The PDK used here is ASAP7 with modified .lib files: the timing, capacitance and power values were changed, while the .lef, .gds and wire RC files are unchanged. All results below are for the modified .lib, and differ from what the original PDK gives.

[src/rtl/address_calc.sv]
// rtl/address_calc.sv - coordinate (i, j, x_enc) to banked BRAM number/address mapper
// One registered stage; columns interleave across banks, high column bits fold into the word address.
module address_calc #(
  parameter int BRAM_NUMBER_SIZE  = 3,
  parameter int BRAM_ADDRESS_SIZE = 8,
  parameter int I_SIZE            = 1,
  parameter int J_SIZE            = 3,
  parameter int X_SIZE            = 3,
  parameter int DTYPE_BYTES_SIZE  = 1
) (
  input  logic                         clock,
  input  logic                         reset_n,
  input  logic [J_SIZE-1:0]            j,
  input  logic [I_SIZE-1:0]            i,
  input  logic [X_SIZE-1:0]            x_enc,
  output logic [BRAM_NUMBER_SIZE-1:0]  bram_number,
  output logic [BRAM_ADDRESS_SIZE-1:0] bram_address
);

  localparam int JH    = (J_SIZE > BRAM_NUMBER_SIZE) ? (J_SIZE - BRAM_NUMBER_SIZE) : 0;
  localparam int RAW_W = X_SIZE + I_SIZE + JH;

  logic [BRAM_NUMBER_SIZE-1:0]  number_next;
  logic [RAW_W-1:0]             raw_address;
  logic [BRAM_ADDRESS_SIZE-1:0] address_next;

  generate
    if (BRAM_NUMBER_SIZE < 1 || BRAM_ADDRESS_SIZE < 1 || I_SIZE < 1 ||
        J_SIZE < 1 || X_SIZE < 1 || DTYPE_BYTES_SIZE < 1) begin : g_bad_param
      $error("address_calc: every size parameter must be at least 1");
    end
  endgenerate

  // Bits of j above the bank select become the least significant address bits.
  generate
    if (JH > 0) begin : g_jhi
      assign number_next = j[BRAM_NUMBER_SIZE-1:0];
      assign raw_address = {x_enc, i, j[J_SIZE-1:BRAM_NUMBER_SIZE]};
    end else begin : g_no_jhi
      assign number_next = BRAM_NUMBER_SIZE'(j);
      assign raw_address = {x_enc, i};
    end
  endgenerate

  // Size cast zero-extends a narrow raw address or keeps the low bits of a wide one.
  assign address_next = BRAM_ADDRESS_SIZE'(raw_address);

  always_ff @(posedge clock) begin
    if (!reset_n) begin
      bram_number  <= '0;
      bram_address <= '0;
    end else begin
      bram_number  <= number_next;
      bram_address <= address_next;
    end
  end

endmodule

[config.mk]
export PLATFORM = asap7
export DESIGN_NAME = address_calc
export DESIGN_NICKNAME = d
export VERILOG_FILES = /design/src/rtl/address_calc.sv
export SDC_FILE = /design/constraint.sdc
export NUM_CORES = 1
export LEC_CHECK = 0
export ABC_CLOCK_PERIOD_IN_PS = 80
export BUFFER_PORTS_ARGS = -buffer_cell BUFx2_ASAP7_75t_R
export CORE_AREA = 1.2 1.2 5.3 5.5
export CORNER = TC
export DETAILED_ROUTE_END_ITERATION = 8
export DIE_AREA = 0 0 6.5 6.7
export PLACE_DENSITY_LB_ADDON = 0.15
export REMOVE_ABC_BUFFERS = 1
export SYNTH_ARGS = -nofsm -noshare
export SYNTH_HDL_FRONTEND = slang
export SYNTH_SLANG_ARGS = --single-unit
export TC_NLDM_LIB_FILES = /design/modified/asap7sc7p5t_AO_RVT_TT_nldm_211120.lib /design/modified/asap7sc7p5t_INVBUF_RVT_TT_nldm_220122.lib /design/modified/asap7sc7p5t_OA_RVT_TT_nldm_211120.lib /design/modified/asap7sc7p5t_SIMPLE_RVT_TT_nldm_211120.lib /design/modified/asap7sc7p5t_SEQ_RVT_TT_nldm_220123.lib
[constraint.sdc]
# times in ps, capacitances in fF
create_clock -name clock -period 80 [get_ports clock]
set_input_delay 16 -clock clock [delete_from_list [all_inputs] [get_ports clock]]
set_output_delay 16 -clock clock [all_outputs]
set_load 1 [all_outputs]
[asap7_excerpts/config.mk]
# From asap7/config.mk (excerpt)
# The design's config.mk overrides what is set with ?=.
export DONT_USE_CELLS          = *x1p*_ASAP7* *xp*_ASAP7*
export DONT_USE_CELLS          += SDF* ICG*
export IO_PLACER_H             ?= M4
export IO_PLACER_V             ?= M5
export PLACE_DENSITY ?= 0.60
export MIN_ROUTING_LAYER       ?= M2
export MIN_CLK_ROUTING_LAYER   ?= M4
export MAX_ROUTING_LAYER       ?= M7
[asap7_excerpts/tech.lef]
# From asap7/lef/asap7_tech_1x_201209.lef (excerpt)
LAYER M2
  TYPE ROUTING ;
  DIRECTION HORIZONTAL ;
  WIDTH 0.018 ;
  PITCH 0.045 0.036 ;
END M2
LAYER M3
  TYPE ROUTING ;
  DIRECTION VERTICAL ;
  PITCH 0.036 ;
  WIDTH 0.018 ;
END M3
LAYER M4
  TYPE ROUTING ;
  DIRECTION HORIZONTAL ;
  PITCH 0.048 ;
  WIDTH 0.024 ;
END M4
LAYER M5
  TYPE ROUTING ;
  DIRECTION VERTICAL ;
  PITCH 0.048 ;
  WIDTH 0.024 ;
END M5
LAYER M6
  TYPE ROUTING ;
  DIRECTION HORIZONTAL ;
  PITCH 0.064 ;
  WIDTH 0.032 ;
END M6
LAYER M7
  TYPE ROUTING ;
  DIRECTION VERTICAL ;
  PITCH 0.064 ;
  WIDTH 0.032 ;
  TYPE ROUTING ;
  DIRECTION VERTICAL ;
END M7
# From asap7/lef/asap7sc7p5t_28_R_1x_220121a.lef (excerpt)
SITE asap7sc7p5t
  CLASS CORE ;
  SIZE 0.054 BY 0.270 ;
END asap7sc7p5t
[asap7_excerpts/setRC.tcl]
# From asap7/setRC.tcl (excerpt)
# Resistance in kohm and capacitance in fF, per um of wire. Final timing uses extracted values instead.
set_layer_rc -layer M2 -resistance 4.62311E-02 -capacitance 1.84542E-01
set_layer_rc -layer M3 -resistance 3.63251E-02 -capacitance 1.53955E-01
set_layer_rc -layer M4 -resistance 2.03083E-02 -capacitance 1.89434E-01
set_layer_rc -layer M5 -resistance 1.93005E-02 -capacitance 1.71593E-01
set_layer_rc -layer M6 -resistance 1.18619E-02 -capacitance 1.76146E-01
set_layer_rc -layer M7 -resistance 1.25311E-02 -capacitance 1.47030E-01
set_wire_rc -signal -resistance 3.23151E-02 -capacitance 1.73323E-01
set_wire_rc -clock -resistance 5.13971E-02 -capacitance 1.44549E-01
[asap7_excerpts/modified/cells.lib]
/* modified .lib (not the original values) */
/* Excerpt of the modified library that the flow read. It holds, for a selection of cell families,
   the type with the most instances after synthesis of run 1. Some cells of the worst setup path
   after layout of run 1 are included. Some of that path's arcs have their delay table, with only
   the index points near the path's slews and loads. Further tables are examples, with their first
   few index points only. All files have the units and conditions of the first. Everything else is
   left out. */
/* /design/modified/asap7sc7p5t_INVBUF_RVT_TT_nldm_220122.lib (modified) */
library (asap7sc7p5t_INVBUF_RVT_TT_nldm_211120) {
  delay_model : table_lookup;
  capacitive_load_unit (1,ff);
  leakage_power_unit : "1pW";
  time_unit : "1ps";
  voltage_unit : "1V";
  input_threshold_pct_fall : 50;
  input_threshold_pct_rise : 50;
  nom_voltage : 0.7;
  output_threshold_pct_fall : 50;
  output_threshold_pct_rise : 50;
  slew_lower_threshold_pct_fall : 10;
  slew_lower_threshold_pct_rise : 10;
  slew_upper_threshold_pct_fall : 90;
  slew_upper_threshold_pct_rise : 90;
  lu_table_template (delay_template_7x7_x1) {
    variable_1 : input_net_transition;
    variable_2 : total_output_net_capacitance;
  }
  power_lut_template (power_template_7x7_x1) {
    variable_1 : input_transition_time;
    variable_2 : total_output_net_capacitance;
  }
  cell (BUFx2_ASAP7_75t_R) {
    area : 0.0729;
    leakage_power () {
      value : 154.161;
    }
    pin (Y) {
      direction : output;
      function : "A";
      max_capacitance : 92.16;
    }
    pin (A) {
      direction : input;
      capacitance : 0.699905;
    }
  }
  cell (BUFx3_ASAP7_75t_R) {
    area : 0.08748;
    pin (Y) {
      direction : output;
      function : "A";
      max_capacitance : 92.16;
      timing () {
        related_pin : "A";
        timing_sense : positive_unate;
        timing_type : combinational;
        cell_fall (delay_template_7x7_x1) {
          index_1 ("5, 10");
          index_2 ("1.44, 2.88");
          values ( \
            "13.478, 15.282", \
            "14.8496, 16.6588" \
          );
        }
      }
    }
    pin (A) {
      direction : input;
      capacitance : 0.824763;
    }
  }
  cell (INVx1_ASAP7_75t_R) {
    area : 0.04374;
    leakage_power () {
      value : 39.3923;
    }
    pin (Y) {
      direction : output;
      function : "!A";
      max_capacitance : 46.08;
      timing () {
        related_pin : "A";
        timing_sense : negative_unate;
        timing_type : combinational;
        cell_fall (delay_template_7x7_x1) {
          index_1 ("5, 10, 20");
          index_2 ("0.72, 1.44");
          values ( \
            "4.74409, 6.63301", \
            "6.09329, 8.02608", \
            "7.98382, 10.5657" \
          );
        }
      }
      internal_power () {
        related_pin : "A";
        rise_power (power_template_7x7_x1) {
          index_1 ("5, 10, 20");
          index_2 ("0.72, 1.44");
          values ( \
            "0.0923978, 0.0948153", \
            "0.0883401, 0.0906209", \
            "0.0869174, 0.0883591" \
          );
        }
      }
    }
    pin (A) {
      direction : input;
      capacitance : 0.77491;
    }
  }
}
/* /design/modified/asap7sc7p5t_SIMPLE_RVT_TT_nldm_211120.lib (modified) */
library (asap7sc7p5t_SIMPLE_RVT_TT_nldm_211120) {
  lu_table_template (delay_template_7x7_x1) {
    variable_1 : input_net_transition;
    variable_2 : total_output_net_capacitance;
  }
  power_lut_template (power_template_7x7_x1) {
    variable_1 : input_transition_time;
    variable_2 : total_output_net_capacitance;
  }
  cell (AND2x2_ASAP7_75t_R) {
    area : 0.08748;
    leakage_power () {
      value : 125.82;
    }
    pin (Y) {
      direction : output;
      function : "(A * B)";
      max_capacitance : 92.16;
      timing () {
        related_pin : "A";
        timing_sense : positive_unate;
        timing_type : combinational;
        cell_rise (delay_template_7x7_x1) {
          index_1 ("5, 10, 20");
          index_2 ("1.44, 2.88, 5.76");
          values ( \
            "14.7162, 17.4298, 22.1446", \
            "15.6335, 18.339, 23.0719", \
            "17.3819, 20.0827, 24.8035" \
          );
        }
      }
      internal_power () {
        related_pin : "B";
        rise_power (power_template_7x7_x1) {
          index_1 ("5, 10, 20");
          index_2 ("1.44, 2.88");
          values ( \
            "0.112062, 0.117135", \
            "0.109898, 0.114915", \
            "0.105999, 0.108911" \
          );
        }
      }
    }
    pin (A) {
      direction : input;
      capacitance : 0.483326;
    }
    pin (B) {
      direction : input;
      capacitance : 0.526322;
    }
  }
  cell (TIELOx1_ASAP7_75t_R) {
    area : 0.04374;
    leakage_power () {
      value : 1.35758;
    }
    pin (L) {
      direction : output;
      function : "0";
    }
  }
}
/* /design/modified/asap7sc7p5t_SEQ_RVT_TT_nldm_220123.lib (modified) */
library (asap7sc7p5t_SEQ_RVT_TT_nldm_220123) {
  lu_table_template (delay_template_7x7) {
    variable_1 : input_net_transition;
    variable_2 : total_output_net_capacitance;
  }
  power_lut_template (passive_power_template_7x1) {
    variable_1 : input_transition_time;
  }
  cell (DFFHQNx1_ASAP7_75t_R) {
    area : 0.2916;
    leakage_power () {
      value : 220.548;
    }
    pin (QN) {
      direction : output;
      function : "IQN";
      max_capacitance : 46.08;
      timing () {
        related_pin : "CLK";
        timing_sense : non_unate;
        timing_type : rising_edge;
        cell_rise (delay_template_7x7) {
          index_1 ("10, 20, 40");
          index_2 ("0.72, 1.44");
          values ( \
            "48.1252, 52.9548", \
            "51.3509, 56.1819", \
            "56.6977, 61.5309" \
          );
        }
      }
    }
    pin (CLK) {
      direction : input;
      capacitance : 0.488978;
      internal_power () {
        when : "(!D * !QN)";
        fall_power (passive_power_template_7x1) {
          index_1 ("5, 10, 20");
          values ( \
            "0.436116, 0.433508, 0.429025" \
          );
        }
      }
    }
    pin (D) {
      direction : input;
      capacitance : 0.575587;
    }
    ff (IQN,IQNN) {
      clocked_on : "CLK";
      next_state : "!D";
    }
  }
}
Results with the modified .lib:
* Cells and area after synthesis of run 1, for the excerpt's cell types
Cells by type:
- DFFHQNx1 | number 7, area of all instances 2.041 µm²
- AND2x2 | number 7, area of all instances 0.612 µm²
- INVx1 | number 7, area of all instances 0.306 µm²
- BUFx2 | number 4, area of all instances 0.292 µm²
- TIELOx1 | number 1, area of all instances 0.044 µm²
- total | number 26, area of all instances 3.295 µm²

* Worst setup path after layout of run 1, arc by arc
Extracted parasitics: loads include the wires, and delays are computed at the effective capacitance, not at the whole load.
Start of the path: path kind register to output, launch clock arrival 30.1 ps
Arcs:
- DFFHQNx1 | pins CLK -> QN, edges rise -> rise, input wire delay 0.0 ps, input slew 12.0 ps, load capacitance 0.88 fF, arc delay 49.8 ps, output arrival 79.9 ps
- INVx1 | pins A -> Y, edges rise -> fall, input wire delay 0.1 ps, input slew 18.9 ps, load capacitance 0.97 fF, arc delay 8.6 ps, output arrival 88.6 ps
- BUFx3 | pins A -> Y, edges fall -> fall, input wire delay 0.1 ps, input slew 9.1 ps, load capacitance 1.14 fF, arc delay 14.2 ps, output arrival 102.9 ps
End of the path: data arrival time 102.9 ps, data required time 64.0 ps, slack -38.9 ps

Results with the modified .lib:
==> impl_results.md, run 1 <==
* Violated checks: negative setup slack
* Register area share after synthesis at 0.619
* CTS tree: done
* RSZ-0062 raised after global routing: yes
* Final hold vios at 0
* Fmax at 8410 MHz
* Initial core utilization at 0.201
* WP data arrival at 103 ps
* Worst Slack Setup Final at -38.9 ps
* Worst setup path start: bram_address[3]
* Slew @ Worst Pin at 20.1 ps
* Final antenna-violating net count at 0
* Vias in the first global route at 281
* Largest net degree at the start of global routing at 8
* Period utilization at 1.49
* CTS max path bufs at 2
* Outcome: complete, but fails checks
* Required time of the critical path at 64 ps
* # diodes at 0
* Hold Startpoint: reset_n
* Proportion of layout cells with a drive suffix above 1 at 0.647
* H-tree depth at 1
* Number of max-cap violations at 0
* Drt initial violations at 0
* Cell family contributing the most delay on the critical path: flip-flops
* M2 wire length at 20 um
* Slew headroom at 0.937
* Gpl congestion at 0.449
* Die height at 6.70 um
* Via density at 2.99
* Vias at 242
* Hold crit path type: in2reg
* Power per cell area at 31000 nW/um^2
* DRT Wirelength at 60 um
* Library cells used by synthesis at 5
* Grt total ovfl at 0
* Crit path kind: reg2out
* Number of cell rows at 15
* Yosys warning count at 1
* CP endpoint kind: output port
* Root Buffer Master: BUFx2
* Clock sinks at 7
* First-pass detailed-route iteration total at 1
* Syn-to-layout area delta at 82.3%
* #FFs+latches synth at 7
* Die Span X at 6.50 um
* Total GRT Usage at 0.0225
* Die area at 43.6 sq um
* Clock transition at path regs at 12 ps
* Top-level port count at 20
* M3 wire length at 20 um
* Avg Cell Area, Syn at 0.127 sq um
* Worst path buffer plus inverter count at 2
* CTS Buf Count at 3
* Worst hold slack at 4.93 ps
* Slowest stage delay, CP at 50 ps
* Global-route wire length before repair at 106 um
* CP max stage cell: DFFHQNx1
* Most frequent cells in the layout: 19 x BUFx2, 7 x INVx1, 7 x AND2x2, 7 x DFFHQNx1, 7 x BUFx3
* Leading cell type in the layout, fill and taps excluded: BUFx2
* Tot Pwr at 0.186 mW
* Final net count at 61
* Worst path cell trace: INVx1 > BUFx3
* Peak fanout along the critical path at 1
* DRC Markers at 0
* Critical path launch point type: register
* Placeable core area at 16.4 sq um
* WL/cell at 0.741 um
* Final worst path period need at 119 ps
* Lkg Pwr at 4.70 nW
* Post-route cell area at 6.01 sq um
* Pins Over Slew Limit at 0
* M4 WL at 9 um
* Mapped Cells at 26
* Mapped cell area at 3.30 sq um
* Setup Viol. Count Final at 7
* Placed inst area at 5.10 sq um
* Worst vdd ir at 4.66 mV
* IO Port Bufs at 15
* Setup_tns at -267 ps
-- Yosys cell counts (all sizes together) --
master	number	share of area
AND2	7	0.19
BUF	4	0.088
DFFHQN	7	0.62
INV	7	0.093
TIELO	1	0.013
-- metrics by stage --
stage | util | cells | setup slack (ps)
CTS | 0.366 | 81 | -39.4
detailed placement | 0.311 | 70 | -5.64
floorplan | - | 25 | 10.3
global route | 0.366 | 81 | -46.3
global placement | 0.311 | 70 | -5.24
finish | 0.366 | 81 | -38.9
-- routing by layer --
layer	global-route usage	vias up	share of wire
M7	0	-	0
M6	0	0	0
M5	0.0350	0	0.17
M4	0.0175	11	0.15
M3	0.0305	23	0.33
M2	0.0341	97	0.33
M1	-	111	-
-- sequential cells by signal, indices dropped and copies added (netlist names) --
signal,flops
bram_address,4
bram_number,3
-- final cells by class --
| cell class | instances | area [sq um] |
|---|---|---|
| Timing Repair Buffer | 22 | 1.71 |
| Tie cell | 4 | 0.175 |
| Fill cell | 87 | 10.4 |
| Sequential cell | 7 | 2.04 |
| Clock buffer | 4 | 0.292 |
| Inverter | 7 | 0.306 |
| Multi-Input combinational cell | 7 | 0.612 |
| Tap cell | 30 | 0.875 |
-- power by group --
part	internal, mW	switching (mW)	total (mW)
clock	0.0364	0.0400	0.0764
combinational	0.0149	0.0113	0.0262
sequential	0.0819	0.00178	0.0837
total	0.133	0.0531	0.186
-- final timing paths --
check / to / cells after the start
setup / recovery: bram_address[3] / 2
hold / removal: bram_address[2] / 2
-- logic make-up after synthesis --
logic type | synth area share
flops | 0.619
other cells | 0.0133
simple gates | 0.186
buf+inv | 0.181
-- timing repair --
| item | in CTS | in global routing |
|---|---|---|
| hold endpoints to repair | 7 | 0 |
| setup buffers | 0 | 0 |
| hold buffers | 7 | 0 |
| setup endpoints to repair | 7 | 7 |
| resized for setup | 7 | 0 |
No activity file was read; power rests on OpenSTA's default activity.
==> inputs of run 2 (changes only) <==
SKIP_CTS_REPAIR_TIMING = 1   (was not set)
Results with the modified .lib:
==> impl_results.md, run 2 (same netlist as run 1, synthesis figures left out) <==
* Outcome: complete, but fails checks
* Violated checks: negative setup slack
* WP data arrival at 103 ps
* Placeable core area at 16.4 sq um
* H-tree depth at 1
* Final worst path period need at 119 ps
* # diodes at 0
* Number of cell rows at 15
* Clock sinks at 7
* Top-level port count at 20
* Peak fanout along the critical path at 1
* Most frequent cells in the layout: 19 x BUFx2, 7 x INVx1, 7 x AND2x2, 7 x DFFHQNx1, 7 x BUFx3
* Worst setup path start: bram_address[3]
* Die area at 43.6 sq um
* Die height at 6.70 um
* Root Buffer Master: BUFx2
* WL/cell at 0.753 um
* First-pass detailed-route iteration total at 1
* Power per cell area at 31000 nW/um^2
* Grt total ovfl at 0
* Worst Slack Setup Final at -38.9 ps
* Clock transition at path regs at 12 ps
* Hold crit path type: in2reg
* CP endpoint kind: output port
* Setup Viol. Count Final at 7
* Setup_tns at -267 ps
* Number of max-cap violations at 0
* Placed inst area at 5.10 sq um
* Final hold vios at 0
* DRT Wirelength at 61 um
* Total GRT Usage at 0.0210
* Filler cells at 89
* Worst vdd ir at 4.65 mV
* Die Span X at 6.50 um
* Syn-to-layout area delta at 82.3%
* Largest net degree at the start of global routing at 8
* Global-route wire length before repair at 94 um
* Vias at 242
* CTS Buf Count at 3
* Final antenna-violating net count at 0
* CTS max path bufs at 2
* Required time of the critical path at 64 ps
* Critical path launch point type: register
* Pins Over Slew Limit at 0
* IO Port Bufs at 15
* CTS tree: done
* Fmax at 8410 MHz
* Final net count at 61
* Via density at 2.99
* Crit path to: bram_address[3]
* Largest registers: bram_address (4), bram_number (3)
* Register with the highest flop count: bram_address
* Slew @ Worst Pin at 20.1 ps
* Lkg Pwr at 4.70 nW
* Drt initial violations at 0
* Leading cell type in the layout, fill and taps excluded: BUFx2
* Slew headroom at 0.937
* Vias in the first global route at 244
* Hold path cells at 2
* Gpl congestion at 0.449
* DRC Markers at 0
* Period utilization at 1.49
* Proportion of layout cells with a drive suffix above 1 at 0.647
* Initial core utilization at 0.201
* Crit path kind: reg2out
* RSZ-0062 raised after global routing: yes
* Max reg flops at 4
* Post-route cell area at 6.01 sq um
run 2: routing by layer:
| metal | vias to the layer above | routed length, um | GRT usage | part of all wire |
|---|---|---|---|---|
| M2 | 97 | 19 | 0.0307 | 0.31 |
| M1 | 111 | - | - | - |
| M7 | - | 0 | 0 | 0 |
| M3 | 23 | 21 | 0.0244 | 0.34 |
| M5 | 0 | 9 | 0.0350 | 0.15 |
| M6 | 0 | 0 | 0 | 0 |
| M4 | 11 | 11 | 0.0204 | 0.18 |
run 2: through the flow:
stage,cells,total power [mW],hold WS [ps],setup slack (ps),utilization
floorplan,25,0.0936,18.0,10.3,-
global placement,70,0.105,31.1,-5.24,0.311
detailed placement,70,0.106,31.2,-5.64,0.311
CTS,74,0.181,-3.26,-40.2,0.329
global route,81,0.197,4.12,-46.3,0.366
finish,81,0.186,4.97,-38.9,0.366
run 2: worst min-delay path by stage:
stage,slack [ps],startpoint,endpoint
after floorplan,18,i,bram_address[0]
after global placement,31,x_enc[0],bram_address[1]
after detailed placement,31,i,bram_address[0]
after CTS,-3,i,bram_address[0]
after global routing,4,reset_n,bram_address[2]
final,5,reset_n,bram_address[2]
run 2: power by group:
group	leakage [nW]	switching [mW]	internal [mW]	total [mW]
Clock	0.308	0.0399	0.0364	0.0763
Combinational	2.86	0.0113	0.0149	0.0262
Sequential	1.53	0.00178	0.0819	0.0837
Total	4.70	0.0530	0.133	0.186
run 2: worst max-delay path: stages, from the launching register on:
cell and delay, ps:
DFFHQNx1 50, INVx1 9, BUFx3 14
run 2: final cells by class:
cell class,count,area [sq um],share of cell area
clock buffer,4,0.292,0.0485
tie,4,0.175,0.0291
timing repair buffer,22,1.71,0.284
sequential,7,2.04,0.340
multi-input combinational,7,0.612,0.102
tap,30,0.875,0.146
inverter,7,0.306,0.0510
==> inputs of run 3 (changes only) <==
ABC_CLOCK_PERIOD_IN_PS = 150   (was 80)
clock period = 150 ps   (was 80 ps; I/O delays follow)
Results with the modified .lib:
==> impl_results.md, run 3 (same netlist as run 1, synthesis figures left out) <==
* Top sig layer: M5
* Number of max-cap violations at 0
* Lkg Pwr at 3.82 nW
* Largest registers: bram_address (4), bram_number (3)
* DRC Markers at 0
* Crit path kind: reg2out
* Vias in the first global route at 244
* Die height at 6.70 um
* Proportion of layout cells with a drive suffix above 1 at 0.591
* Worst hold slack at 11.2 ps
* Final antenna-violating net count at 0
* Top-level port count at 20
* Setup_tns at 0 ps
* Via density at 2.78
* CTS max path bufs at 2
* Required time of the critical path at 120 ps
* Outcome: completed
* Pins Over Slew Limit at 0
* Leading cell type in the layout, fill and taps excluded: BUFx2
* Die area at 43.6 sq um
* First-pass detailed-route iteration total at 1
* Worst vdd ir at 2.67 mV
* M4 WL at 11 um
* Peak fanout along the critical path at 1
* CTS Buf Count at 3
* Initial core utilization at 0.201
* Die Span X at 6.50 um
* WP data arrival at 103 ps
* Placed inst area at 5.10 sq um
* Period utilization at 0.887
* CTS tree: done
* IO Port Bufs at 15
* Filler cells at 94
* RSZ-0062 raised after global routing: no
* Most frequent cells in the layout: 19 x BUFx2, 7 x INVx1, 7 x AND2x2, 7 x DFFHQNx1, 4 x TIELOx1
* Total GRT Usage at 0.0210
* Largest net degree at the start of global routing at 8
* Vias at 206
* Final worst path period need at 133 ps
* Hold crit path type: in2reg
* Final hold vios at 0
* Slew @ Worst Pin at 19.8 ps
* Fmax at 7520 MHz
* Placeable core area at 16.4 sq um
* H-tree depth at 1
* Syn-to-layout area delta at 63.7%
* M3 wire length at 16 um
* # diodes at 0
* DRT Wirelength at 57 um
* Grt total ovfl at 0
* Post-route cell area at 5.39 sq um
* Global-route wire length before repair at 94 um
* Drt initial violations at 0
* Slew headroom at 0.938
* Power per cell area at 17700 nW/um^2
* Setup Viol. Count Final at 0
* Number of cell rows at 15
* Critical path launch point type: register
* Root Buffer Master: BUFx2
* CP endpoint kind: output port
* WL/cell at 0.770 um
* Max reg flops at 4
* Clock transition at path regs at 12 ps
* Gpl congestion at 0.449
* Register with the highest flop count: bram_address
* Final net count at 54
* M2 wire length at 18 um
* Clock sinks at 7
run 3: worst paths after layout:
kind             from              end  slack, ps  depth (start not counted)
max   bram_address[0]  bram_address[0]         17                          2
min              j[2]   bram_number[2]         11                          2
run 3: through the flow:
stage,setup slack (ps),cells,utilization,total power [mW]
CTS,15.8,74,0.329,0.0966
floorplan,66.3,25,-,0.0499
detailed placement,50.4,70,0.311,0.0563
global route,10.9,74,0.329,0.101
global placement,50.8,70,0.311,0.0562
finish,17.0,74,0.329,0.0956
run 3: power by group:
| part | switching (mW) | internal, mW | total, mW |
|---|---|---|---|
| Combinational | 0.00501 | 0.00549 | 0.0105 |
| Clock | 0.0211 | 0.0194 | 0.0405 |
| Sequential | 0.000928 | 0.0437 | 0.0446 |
| Total | 0.0270 | 0.0686 | 0.0956 |
run 3: routing by layer:
| metal | vias to the layer above | global-route usage |
|---|---|---|
| M7 | - | 0 |
| M6 | 0 | 0 |
| M5 | 0 | 0.0350 |
| M4 | 11 | 0.0204 |
| M3 | 23 | 0.0244 |
| M2 | 75 | 0.0307 |
| M1 | 97 | - |
run 3: critical path, cell delays in order (launching register included):
cell and delay, ps:
DFFHQNx1 50, INVx1 8, BUFx2 15
run 3: layout make-up:
cell class	instances	area, sq um	share of cell area
inverters	7	0.306	0.0568
well taps	30	0.875	0.162
multi-input cells	7	0.612	0.114
clock buffers	4	0.292	0.0541
repair buffers	15	1.09	0.203
tie cells	4	0.175	0.0324
flip-flops and latches	7	2.04	0.378
